### config.mk
export PLATFORM = asap7
export DESIGN_NAME = sdram_ar
export DESIGN_NICKNAME = d
export VERILOG_FILES = /design/src/rtl/sdram_ar.sv
export SDC_FILE = /design/constraint.sdc
export NUM_CORES = 1
export LEC_CHECK = 0
export BUFFER_PORTS_ARGS = -buffer_cell BUFx2_ASAP7_75t_R
export CORE_UTILIZATION = 49
export CORNER = TC
export DETAILED_ROUTE_END_ITERATION = 8
export GPL_ROUTABILITY_DRIVEN = 0
export GPL_TIMING_DRIVEN = 0
export HOLD_SLACK_MARGIN = 5.0
export MAX_ROUTING_LAYER = M5
export PLACE_DENSITY = 0.9
export SYNTH_ARGS = -nofsm -noshare
export SYNTH_HDL_FRONTEND = slang
export SYNTH_SLANG_ARGS = --single-unit
### constraint.sdc
# times in ps, capacitances in fF
create_clock -name sys_clk -period 230 [get_ports sys_clk]
set_clock_uncertainty 20 [all_clocks]
set_input_delay 11.5 -clock sys_clk [delete_from_list [all_inputs] [get_ports sys_clk]]
set_output_delay 11.5 -clock sys_clk [all_outputs]
set_load 0.5 [all_outputs]
### src/rtl/sdram_ar.sv
// -----------------------------------------------------------------------------
// sdram_ar -- SDRAM auto-refresh command sequencer
//
// Runs one refresh sequence per accepted request:
//   [PRECHARGE ALL, tRP NOPs]  (only when SDRAM_AR_PRECHARGE_EN is defined)
//   AR_NUM x (AUTO REFRESH, tRFC NOPs)
//   one-cycle ar_end pulse
// Every command is held for exactly one clock; NOP is driven on all other
// cycles.
//
// Optional feature macro: SDRAM_AR_PRECHARGE_EN
//   defined   -> each sequence starts with PRECHARGE ALL followed by tRP wait
//   undefined -> the precharge states are compiled out and IDLE goes directly
//                to AUTO REFRESH
//
// Parameters
//   TRP_CLK   NOP cycles after PRECHARGE ALL (1..15)
//   TRFC_CLK  NOP cycles after each AUTO REFRESH (1..15)
//   AR_NUM    AUTO REFRESH commands per sequence (1..7)
//
// Ports
//   sys_clk    in   single clock, rising edge
//   sys_rst_n  in   synchronous reset, active HIGH despite the name
//   init_done  in   SDRAM power-up init complete; requests ignored while low
//   ar_en      in   level request from the arbiter
//   ar_end     out  one-cycle pulse when a sequence completes
//   ar_cmdo    out  {CS_n, RAS_n, CAS_n, WE_n}
//   ar_bao     out  bank address, fixed 2'b11
//   ar_addro   out  address bus, fixed 12'hFFF (A10=1: precharge all banks)
// All outputs are registered.
// -----------------------------------------------------------------------------
module sdram_ar #(
  parameter int TRP_CLK  = 2,
  parameter int TRFC_CLK = 7,
  parameter int AR_NUM   = 2
) (
  input  logic        sys_clk,
  input  logic        sys_rst_n,
  input  logic        init_done,
  input  logic        ar_en,
  output logic        ar_end,
  output logic [3:0]  ar_cmdo,
  output logic [1:0]  ar_bao,
  output logic [11:0] ar_addro
);

  localparam logic [3:0] CMD_NOP  = 4'b0111;
  localparam logic [3:0] CMD_PCHG = 4'b0010;
  localparam logic [3:0] CMD_AREF = 4'b0001;

  // The wait counter holds at the longest wait so it can never wrap.
  localparam logic [3:0] WAIT_MAX  = 4'((TRP_CLK > TRFC_CLK) ? TRP_CLK : TRFC_CLK);
  localparam logic [3:0] TRFC_LAST = 4'(TRFC_CLK - 1);
  localparam logic [2:0] AR_LAST   = 3'(AR_NUM);
`ifdef SDRAM_AR_PRECHARGE_EN
  localparam logic [3:0] TRP_LAST  = 4'(TRP_CLK - 1);
`endif

  typedef enum logic [2:0] {
    IDLE      = 3'd0,
`ifdef SDRAM_AR_PRECHARGE_EN
    PCHG      = 3'd1,
    TRP_WAIT  = 3'd2,
`endif
    AREF      = 3'd3,
    TRFC_WAIT = 3'd4,
    DONE      = 3'd5
  } state_t;

  state_t     state, state_nxt;
  logic [3:0] wait_cnt;
  logic [2:0] ref_cnt;
  logic       in_wait;
  logic [3:0] cmd_nxt;
  logic       end_nxt;

  function automatic logic [3:0] sat_inc(input logic [3:0] v);
    return (v >= WAIT_MAX) ? v : v + 4'd1;
  endfunction

  // Next-state and command decode; the command for the current state is
  // registered, so it appears on the edge that leaves that state.
  always_comb begin
    state_nxt = state;
    cmd_nxt   = CMD_NOP;
    end_nxt   = 1'b0;
    in_wait   = 1'b0;
    case (state)
      IDLE: begin
        if (ar_en && init_done) begin
`ifdef SDRAM_AR_PRECHARGE_EN
          state_nxt = PCHG;
`else
          state_nxt = AREF;
`endif
        end
      end
`ifdef SDRAM_AR_PRECHARGE_EN
      PCHG: begin
        cmd_nxt   = CMD_PCHG;
        state_nxt = TRP_WAIT;
      end
      TRP_WAIT: begin
        in_wait = 1'b1;
        if (wait_cnt == TRP_LAST) state_nxt = AREF;
      end
`endif
      AREF: begin
        cmd_nxt   = CMD_AREF;
        state_nxt = TRFC_WAIT;
      end
      TRFC_WAIT: begin
        in_wait = 1'b1;
        if (wait_cnt == TRFC_LAST)
          state_nxt = (ref_cnt == AR_LAST) ? DONE : AREF;
      end
      DONE: begin
        end_nxt   = 1'b1;
        state_nxt = IDLE;
      end
      default: state_nxt = IDLE;
    endcase
  end

  // State, counters and registered outputs
  always_ff @(posedge sys_clk) begin
    ar_bao   <= 2'b11;
    ar_addro <= 12'hFFF;
    if (sys_rst_n) begin
      state    <= IDLE;
      wait_cnt <= 4'd0;
      ref_cnt  <= 3'd0;
      ar_cmdo  <= CMD_NOP;
      ar_end   <= 1'b0;
    end else begin
      state   <= state_nxt;
      ar_cmdo <= cmd_nxt;
      ar_end  <= end_nxt;
      // Zero on every state change so each wait state starts from 0.
      if (!in_wait || state_nxt != state) wait_cnt <= 4'd0;
      else                                 wait_cnt <= sat_inc(wait_cnt);
      if (state == IDLE)      ref_cnt <= 3'd0;
      else if (state == AREF) ref_cnt <= ref_cnt + 3'd1;
    end
  end

endmodule

==> flow_metrics.py, run 1 <==
metrics = {
    "synthesis": {
        "ys_seq_area_share_pct": 39.4,
        "netlist_area_um2": 8.88,
        "synth_comb_area_leader": "simple AND/OR/NAND/NOR gates",
        "yosysWarnings": 1,
        "yosysUniqueCellTypes": 23,
        "synthSimpleGateAreaFrac_pct": 24.3,
        "synthAdderAreaFrac_pct": 0,
        "ys_ff_latch": 12,
        "synth_compound_area_share_pct": 13.8,
        "synthCells": 76,
        "avgSynthCellArea_um2": 0.117,
        "synthXorXnorAreaFrac_pct": 1.81,
    },
    "final_layout": {
        "syn2layout_area_growth_pct": 28.9,
        "layout-drive-gt1-share_pct": 44.2,
        "post-route-util_pct": 67.1,
        "diodes": 0,
        "final_nets": 109,
    },
    "global_route": {
        "track_usage_pct": 6.76,
        "grt_overflow": 0,
        "grt_pass1_wl_um": 228,
        "grt_start_max_net_pins": 8,
        "grt_pass1_vias": 542,
    },
    "clocking": {
        "cts_sinks": 12,
        "clk_latency_ps": 42,
        "clk_root_buffer_cell": "BUFx2",
        "numCtsBuffers": 3,
        "clk_pin_slew_ps": 22,
        "clock_path_buffers": 2,
        "htreeDepth": 1,
        "cts_setup_buffers": 0,
        "cts_tree": "done",
    },
    "critical_path": {
        "crit_end": "state[2]$_SDFF_PP0_",
        "critPathMaxFanout": 4,
        "end_kind": "flip-flop",
        "r2r_cells": 4,
        "cp.required_ps": 239,
        "rrSetupSlack_ps": 9,
        "worstSetupPathType": "flip-flop to flip-flop",
        "worstPathArrival_ps": 231,
        "start_kind": "flip-flop",
        "r2r-start": "wait_cnt[1]$_SDFFE_PP0N_",
        "r2r-end": "state[2]$_SDFF_PP0_",
        "critPathLaunch": "wait_cnt[1]$_SDFFE_PP0N_",
    },
    "drt": {
        "drc": 0,
        "post_drt_via_cell_ratio": 4.47,
        "post_drt_wl_per_cell_um": 1.05,
        "routed_wirelength_um": 141,
        "drt-initial-drc-count": 4,
        "drtAntennaViolNets": 0,
        "via_count": 599,
        "drtPass1Iterations": 2,
    },
    "floorplan": {
        "num_rows": 15,
        "core_um2": 17.1,
        "die-area_um2": 39.1,
        "initial_core_util_pct": 52.0,
        "die_height_um": 6.26,
        "dieWidth_um": 6.26,
        "io_pins": 23,
    },
    "min_path": {
        "hold_path.class": "primary input to flip-flop",
    },
    "timing": {
        "final_max_slew_viol_count": 0,
        "final_hold_viol_count": 0,
        "max_freq_ghz": 4.52,
        "min_period_ps": 221,
        "slew-limit-headroom_pct": 81.7,
        "finalSetupViolCount": 0,
        "worstMarginPinSlew_ps": 58.6,
        "rsz0062_at_grt": "no",
        "post-route-period-util_pct": 96.2,
        "setup_tns_ps": 0,
    },
    "power": {
        "p_leak_nw": 10.7,
        "p_per_area_mw_per_mm2": 10300,
        "ir_drop_mv": 2.57,
    },
    "flow_run": {
        "max_cap_violations": 0,
    },
    "outcome": {
        "outcome": "finished clean",
    },
    "placed_design": {
        "io_buffer_count": 5,
        "hpwl_um": 110,
    },
}
## flip-flops by register name (all words and copies together), names as in the netlist
signal    flops
ar_end        1
ar_cmdo       1
state         3
wait_cnt      4
ref_cnt       3
## cell usage in the layout, fill, tap and decap left out
cell	instances
XOR2x2	1
DFFHQNx1	11
OR3x1	4
OR5x1	1
AND3x1	4
BUFx2	30
NOR2x2	1
NOR2x1	1
AND2x2	4
INVx3	1
DFFHQNx2	1
TIELOx1	1
OR2x2	1
OR2x4	1
OR4x1	2
AOI21x1	3
OA211x2	2
OAI21x1	3
AO21x1	1
NAND2x1	4
BUFx4f	1
OA21x2	2
TIEHIx1	15
BUFx3	1
INVx1	8
## stage by stage
stage               total power, W  instance area, um^2  cells  hold slack, ps  setup WS, ps
global route              0.000121                 11.4    134            5.35          4.34
floorplan                0.0000748                 9.49     90            7.79          12.8
global placement         0.0000757                 10.7    125            10.1          5.32
CTS                       0.000117                 11.4    134            5.55          4.38
detailed placement       0.0000759                 10.7    125            10.4          4.00
finish                    0.000117                 11.4    134            6.98          8.64
## synthesized netlist by cell type (all sizes together)
master | n | area share, %
TIEHI | 1 | 0.49
INV | 9 | 4.8
AO21 | 1 | 0.99
XOR2 | 1 | 1.8
NOR2 | 2 | 2.6
OAI21 | 3 | 3.9
AND3 | 4 | 3.9
NAND2 | 4 | 3.9
OA21 | 2 | 2.3
DFFHQN | 12 | 39
BUF | 18 | 15
AND2 | 4 | 3.9
TIELO | 1 | 0.49
OA211 | 2 | 2.6
AOI21 | 3 | 3.9
OR5 | 1 | 1.3
OR4 | 2 | 2.3
OR2 | 2 | 2.3
OR3 | 4 | 3.9
## repair_timing
action | in CTS | in global routing
resized for setup | 0 | 1
hold buffers | 5 | 0
hold endpoints to repair | 11 | 0
endpoints found under the setup margin | 0 | 1
## power breakdown
part           leakage (nW)  total [W]  switching, W  internal, W
Combinational          7.70  0.0000125    0.00000530   0.00000715
Clock                 0.341  0.0000423     0.0000211    0.0000213
Sequential             2.68  0.0000627   0.000000631    0.0000621
## how the worst min path moves through the flow
stage | cells after the start | endpoint | start | slack [ps]
after floorplan | 2 | state[2]$_SDFF_PP0_ | sys_rst_n | 8
after global placement | 2 | state[2]$_SDFF_PP0_ | sys_rst_n | 10
after detailed placement | 2 | state[2]$_SDFF_PP0_ | sys_rst_n | 10
after CTS | 4 | state[0]$_SDFF_PP0_ | init_done | 6
after global routing | 4 | state[0]$_SDFF_PP0_ | init_done | 5
final | 4 | state[0]$_SDFF_PP0_ | init_done | 7
## per-layer routing
layer	global-route usage, %	wire, um	up-vias	share of wire, %
M4	3.36	18	11	13
M1	-	-	266	-
M3	10.0	67	31	48
M2	8.13	44	291	31
M7	-	0	-	0
M6	-	0	0	0
M5	4.28	10	0	7.1
## worst max-delay path, stage by stage (launching register included)
cell      delay, ps
DFFHQNx1         74
NOR2x2           25
OA211x2          45
OR3x1            32
AOI21x1          12
## area by class of cell
type / instances / area [um^2]
Tap cell: 30 / 0.875
Multi-Input combinational cell: 35 / 3.54
Sequential cell: 12 / 3.51
Inverter: 9 / 0.423
Tie cell: 16 / 0.700
Buffer: 18 / 1.33
Fill cell: 107 / 5.61
Timing Repair Buffer: 10 / 0.729
Clock buffer: 4 / 0.335
## cells by family (layout without fill, tap and decap cells)
logic type / count (synthesis) / after routing
simple gates: 23 / 23
other cells: 2 / 16
flops: 12 / 12
buf+inv: 27 / 41
compound gates: 11 / 11
xor+xnor: 1 / 1
Power figures use the tool's default switching activity.
==> inputs of run 2 (changes only) <==
ABC_AREA = 1   (was unset)
CORE_UTILIZATION = 51   (was 49)
==> run 2 against run 1 <==
Power is 2.0% higher. Utilization is 1.1 points higher. Critical path depth is 1 higher. Critical endpoint is now wait_cnt[1]$_SDFFE_PP0N_. Highest routed layer unchanged.
==> flow_metrics.py, run 2 <==
metrics = {
    "outcome": {
        "outcome": "finished clean",
    },
    "final_layout": {
        "layout-drive-gt1-share_pct": 41.0,
        "most-common-layout-cells": "BUFx2 (30), TIEHIx1 (15), INVx1 (13)",
        "fill_cells": 104,
        "diodes": 0,
        "fin_area_um2": 13.4,
        "syn2layout_area_growth_pct": 24.3,
        "reg_top3": "wait_cnt: 4 flops, ref_cnt: 3 flops, state: 3 flops",
        "largest_register_ffs": 4,
        "final_nets": 127,
        "largest_register": "wait_cnt",
        "final_common_cell": "BUFx2",
    },
    "drt": {
        "drtAntennaViolNets": 0,
        "via_count": 680,
        "drt-initial-drc-count": 1,
        "post_drt_via_cell_ratio": 4.42,
        "drc": 0,
        "post_drt_wl_per_cell_um": 0.955,
        "drtPass1Iterations": 2,
        "routed_wirelength_um": 147,
    },
    "timing": {
        "max_freq_ghz": 4.71,
        "setup_tns_ps": 0,
        "min_period_ps": 212,
        "worstMarginPinSlew_ps": 61.3,
        "hold_ws_ps": 9.27,
        "rsz0062_at_grt": "no",
        "finalSetupViolCount": 0,
        "final_hold_viol_count": 0,
        "final_max_slew_viol_count": 0,
        "slew-limit-headroom_pct": 80.8,
        "post-route-period-util_pct": 92.3,
    },
    "clocking": {
        "numCtsBuffers": 3,
        "htreeDepth": 1,
        "cts_sinks": 12,
        "clock_path_buffers": 2,
        "clk_latency_ps": 41,
        "cts_tree": "done",
        "clk_pin_slew_ps": 23,
        "clk_root_buffer_cell": "BUFx2",
    },
    "floorplan": {
        "io_pins": 23,
        "die-area_um2": 43.4,
        "initial_core_util_pct": 54.8,
        "dieWidth_um": 6.59,
        "num_rows": 16,
        "core_um2": 19.6,
        "die_height_um": 6.59,
    },
    "global_route": {
        "m3_usage_pct": 8.46,
        "busiest_layer": "M2",
        "m2_usage_pct": 9.47,
        "grt_pass1_vias": 697,
        "grt_start_max_net_pins": 8,
        "grt_overflow": 0,
        "grt_pass1_wl_um": 259,
        "track_usage_pct": 6.16,
        "grtUsagem4_pct": 1.68,
    },
    "critical_path": {
        "slowest_delay_ps": 76,
        "slowest_stage": "DFFHQNx1",
        "end_kind": "flip-flop",
        "cp.required_ps": 242,
        "critPathMaxFanout": 4,
        "crit_chain": "NAND2x2, NOR2x1, NAND2x2, NAND3x2, NOR2x1",
        "critPathBufInv": 0,
        "worstSetupPathType": "flip-flop to flip-flop",
        "start_kind": "flip-flop",
        "crit_family": "simple AND/OR/NAND/NOR gates",
        "worstPathArrival_ps": 224,
    },
    "min_path": {
        "hold_path.class": "primary input to flip-flop",
    },
    "synthesis": {
        "yosysUniqueCellTypes": 24,
        "async_flop_share_pct": 0,
        "yosysWarnings": 1,
        "avgSynthCellArea_um2": 0.114,
        "yosysMostFrequentCell": "BUFx2",
        "synthCells": 94,
        "ys_ff_latch": 12,
        "synth_flop_cell": "DFFHQNx1",
        "netlist_area_um2": 10.7,
        "ys_seq_area_share_pct": 32.6,
        "ys_top_cells_by_count": "BUFx2 (17), INVx1 (13), DFFHQNx1 (12)",
        "synth_area_leader_cell": "DFFHQNx1",
        "synth_top_cell_area_share_pct": 32.6,
        "ys_top_cells_by_area": "DFFHQNx1 (33%), BUFx2 (12%), NOR2x1 (9.0%)",
    },
    "placed_design": {
        "hpwl_um": 133,
        "io_buffer_count": 6,
        "dpl_cell_area_um2": 12.7,
    },
    "power": {
        "ir_drop_mv": 2.76,
        "p_leak_nw": 12.3,
        "p_per_area_mw_per_mm2": 8970,
    },
    "flow_run": {
        "max_cap_violations": 0,
    },
}
-- run 2: cell types whose count changed after synthesis, moves of 2 or more --
cell	before	now
OR4x1	2	0
OA211x2	2	0
NOR2x1	1	11
OR3x1	4	2
NAND2x2	0	5
INVx2	0	3
OAI21x1	3	6
INVx1	8	13
AND3x1	4	2
-- run 2: logic make-up (layout without fill, tap and decap cells) --
kind of cell | count (synthesis) | count (layout) | synth area share, %
flip-flops | 12 | 12 | 32.6
buffers and inverters | 34 | 48 | 19.1
AND/OR/NAND/NOR | 36 | 36 | 37.0
other | 2 | 16 | 0.814
AO/OA/AOI/OAI | 10 | 10 | 10.4
-- run 2: stage by stage --
step           total power [W]  setup slack (ps)  cells  util [%]
2_1_floorplan        0.0000768              25.7    108         -
5_1_grt               0.000123              10.0    154      68.2
3_3_place_gp         0.0000784              18.7    146      65.0
6_report              0.000120              17.7    154      68.2
4_1_cts               0.000119              18.5    154      68.2
3_5_place_dp         0.0000786              14.3    146      65.0
-- run 2: what timing repair did --
item | 4_1_cts | 5_1_grt
gates resized for setup | 0 | 0
hold buffers | 4 | 0
setup buffers | 0 | 0
hold endpoints to repair | 8 | 0
-- run 2: power by group --
group | internal [W] | leakage (nW) | switching (W) | total, W
Clock | 0.0000213 | 0.341 | 0.0000211 | 0.0000424
Sequential | 0.0000621 | 2.63 | 0.000000848 | 0.0000629
Combinational | 0.00000724 | 9.32 | 0.00000726 | 0.0000145
-- run 2: layout make-up --
cell class / count / area [um^2] / area share [%]
Tie cell: 16 / 0.700 / 5.24
Clock buffer: 4 / 0.335 / 2.51
Inverter: 17 / 0.816 / 6.11
Timing Repair Buffer: 10 / 0.729 / 5.46
Multi-Input combinational cell: 46 / 5.10 / 38.2
Tap cell: 32 / 0.933 / 6.99
Buffer: 17 / 1.24 / 9.28
Sequential cell: 12 / 3.50 / 26.2
-- run 2: final timing paths --
| path | from | endpoint | slack [ps] | cells past startpoint |
|---|---|---|---|---|
| hold reg to reg | wait_cnt[3]$_SDFFE_PP0N_ | wait_cnt[3]$_SDFFE_PP0N_ | 48 | 1 |
| hold / removal | init_done | wait_cnt[3]$_SDFFE_PP0N_ | 9 | 5 |
| setup reg to reg | state[1]$_SDFF_PP0_ | wait_cnt[1]$_SDFFE_PP0N_ | 18 | 5 |
| setup / recovery | state[1]$_SDFF_PP0_ | wait_cnt[1]$_SDFFE_PP0N_ | 18 | 5 |
-- run 2: routing by layer --
layer | vias to the layer above | share of wire [%] | wire (um)
M1 | 304 | - | -
M2 | 330 | 35 | 52
M3 | 34 | 46 | 67
M4 | 12 | 10 | 15
M5 | 0 | 7.5 | 11
M6 | 0 | 0 | 0
M7 | - | 0 | 0
-- run 2: worst min-delay path, stage by stage --
cell and delay [ps]:
BUFx2 13, AND2x2 20, NAND2x2 12, NAND3x2 19, NOR2x1 11
==> inputs of run 3 (changes only) <==
BUFFER_PORTS_ARGS = unset   (was -buffer_cell BUFx2_ASAP7_75t_R)
CORE_UTILIZATION = 55   (was 51)
DONT_BUFFER_PORTS = 1   (was unset)
PLACE_DENSITY = 0.85   (was 0.9)
==> run 3 against run 2 <==
Critical path depth stayed put. Sequential share of layout area is 0.67 points higher. First-iteration DRC count grew to 9.0 times the previous value. Register-to-register slack better by 3 ps. Power is 8.3% lower. Largest power group unchanged. Hold slack better by 3.6 ps. Worst setup slack better by 2.9 ps. Via count is 3.1% lower. Sequential power hardly changed.
==> flow_metrics.py, run 3 (synthesized netlist as in run 2, its figures left out) <==
metrics = {
    "critical_path": {
        "rrSetupSlack_ps": 21,
        "critPathBufInv": 0,
        "crit_end": "wait_cnt[3]$_SDFFE_PP0N_",
        "cp.required_ps": 239,
        "slowest_stage": "DFFHQNx1",
        "worstSetupPathType": "flip-flop to flip-flop",
        "cp.depth": 5,
        "critPathMaxFanout": 4,
        "crit_family": "simple AND/OR/NAND/NOR gates",
        "slowest_delay_ps": 74,
        "end_kind": "flip-flop",
        "r2r-start": "state[1]$_SDFF_PP0_",
        "worstPathArrival_ps": 218,
        "critPathLaunch": "state[1]$_SDFF_PP0_",
        "start_kind": "flip-flop",
        "crit_chain": "NAND2x2, NOR2x1, NAND2x2, NAND3x2, NOR2x1",
        "r2r_cells": 5,
        "r2r-end": "wait_cnt[3]$_SDFFE_PP0N_",
    },
    "global_route": {
        "grt_pass1_vias": 687,
        "track_usage_pct": 6.49,
        "grt_overflow": 0,
        "grt_start_max_net_pins": 7,
        "grt_pass1_wl_um": 255,
    },
    "floorplan": {
        "io_pins": 23,
        "dieWidth_um": 6.42,
        "die_height_um": 6.42,
        "core_um2": 18.9,
        "num_rows": 16,
        "initial_core_util_pct": 56.9,
        "die-area_um2": 41.2,
    },
    "timing": {
        "finalSetupViolCount": 0,
        "setup_tns_ps": 0,
        "rsz0062_at_grt": "no",
        "final_max_slew_viol_count": 0,
        "final_hold_viol_count": 0,
        "worstMarginPinSlew_ps": 57.4,
        "slew-limit-headroom_pct": 82.1,
        "hold_ws_ps": 12.9,
        "setup_ws_ps": 20.7,
        "max_freq_ghz": 4.78,
        "post-route-period-util_pct": 91.0,
        "min_period_ps": 209,
    },
    "clocking": {
        "cts_setup_buffers": 0,
        "clk_pin_slew_ps": 22,
        "cts_hold_buf": 7,
        "post_cts_resized": 0,
        "clk_latency_ps": 40,
        "clock_path_buffers": 2,
        "clk_root_buffer_cell": "BUFx2",
        "htreeDepth": 1,
        "numCtsBuffers": 3,
        "cts_sinks": 12,
        "cts_tree": "done",
    },
    "final_layout": {
        "syn2layout_area_growth_pct": 21.2,
        "diodes": 0,
        "final_nets": 124,
        "final_common_cell": "BUFx2",
        "final_cells": 150,
        "most-common-layout-cells": "BUFx2 (27), TIEHIx1 (15), INVx1 (13)",
        "largest_register": "wait_cnt",
        "reg_top3": "wait_cnt: 4 flops, ref_cnt: 3 flops, state: 3 flops",
        "layout-drive-gt1-share_pct": 39.0,
        "largest_register_ffs": 4,
    },
    "power": {
        "pwr-share-comb_pct": 13.2,
        "p_leak_nw": 11.8,
        "ir_drop_mv": 3.19,
        "p_sw_w": 0.0000270,
        "finalPower_w": 0.000110,
        "p_seq_share_pct": 57.3,
        "clkPwrFrac_pct": 29.5,
        "switching_share_pct": 24.6,
        "p_per_area_mw_per_mm2": 8440,
        "internal_power_w": 0.0000828,
    },
    "placed_design": {
        "hpwl_um": 123,
        "pre_cts_ws_ps": 16.6,
        "dp.cells": 140,
        "io_buffer_count": 0,
    },
    "drt": {
        "drt-m2-wl_um": 56,
        "drtPass1Iterations": 2,
        "drc": 0,
        "routed-wl-m3_um": 71,
        "via_count": 659,
        "routed_wirelength_um": 148,
        "post_drt_via_cell_ratio": 4.39,
        "post_drt_wl_per_cell_um": 0.987,
        "m4_length_um": 11,
        "drtAntennaViolNets": 0,
        "drt-initial-drc-count": 9,
    },
    "min_path": {
        "hold_path.class": "primary input to flip-flop",
        "hp-start": "ar_en",
    },
    "outcome": {
        "outcome": "finished clean",
    },
    "flow_run": {
        "max_cap_violations": 0,
    },
}
==> run 3: power groups by stage <==
stage / clock network [W] / logic, W / registers [W]
finish: 0.0000324 / 0.0000145 / 0.0000630
global route: 0.0000347 / 0.0000155 / 0.0000629
CTS: 0.0000329 / 0.0000141 / 0.0000630
detailed placement: 0 / 0.0000117 / 0.0000655
global placement: 0 / 0.0000116 / 0.0000655
floorplan: 0 / 0.0000113 / 0.0000654
==> run 3: layout make-up <==
cell class                 instances  area [um^2]
sequential                        12         3.50
buffer                            17         1.24
multi-input combinational         46         5.10
inverter                          17        0.816
clock buffer                       3        0.219
fill                             118         5.88
timing repair buffer               7        0.510
tap                               32        0.933
tie                               16        0.700
==> run 3: worst min path at each step <==
stage	end	slack, ps	depth (start not counted)
2_1_floorplan	state[0]$_SDFF_PP0_	-14	1
3_3_place_gp	state[0]$_SDFF_PP0_	-13	1
3_5_place_dp	state[0]$_SDFF_PP0_	-13	1
4_1_cts	wait_cnt[2]$_SDFFE_PP0N_	12	5
5_1_grt	wait_cnt[0]$_SDFFE_PP0N_	14	5
6_report	wait_cnt[0]$_SDFFE_PP0N_	13	5
==> run 3: worst register-to-register path: stages, from the launching register on <==
cell and delay, ps:
DFFHQNx1 74, NAND2x2 30, NOR2x1 21, NAND2x2 23
NAND3x2 18, NOR2x1 13
==> run 3: layer usage <==
layer  up-vias  part of all wire (%)  track usage (%)
M2         318                    38             9.12
M5           0                   5.4             3.52
M1         297                     -                -
M3          33                    48             10.3
M6           0                     0                -
M7           -                     0                -
M4          11                   7.4             1.41
==> run 3: per-stage QoR <==
step	instance area (um^2)	util (%)
6_report	13.0	68.9
3_5_place_dp	12.3	65.0
4_1_cts	13.0	68.9
3_3_place_gp	12.3	65.0
2_1_floorplan	11.4	-
5_1_grt	13.0	68.9
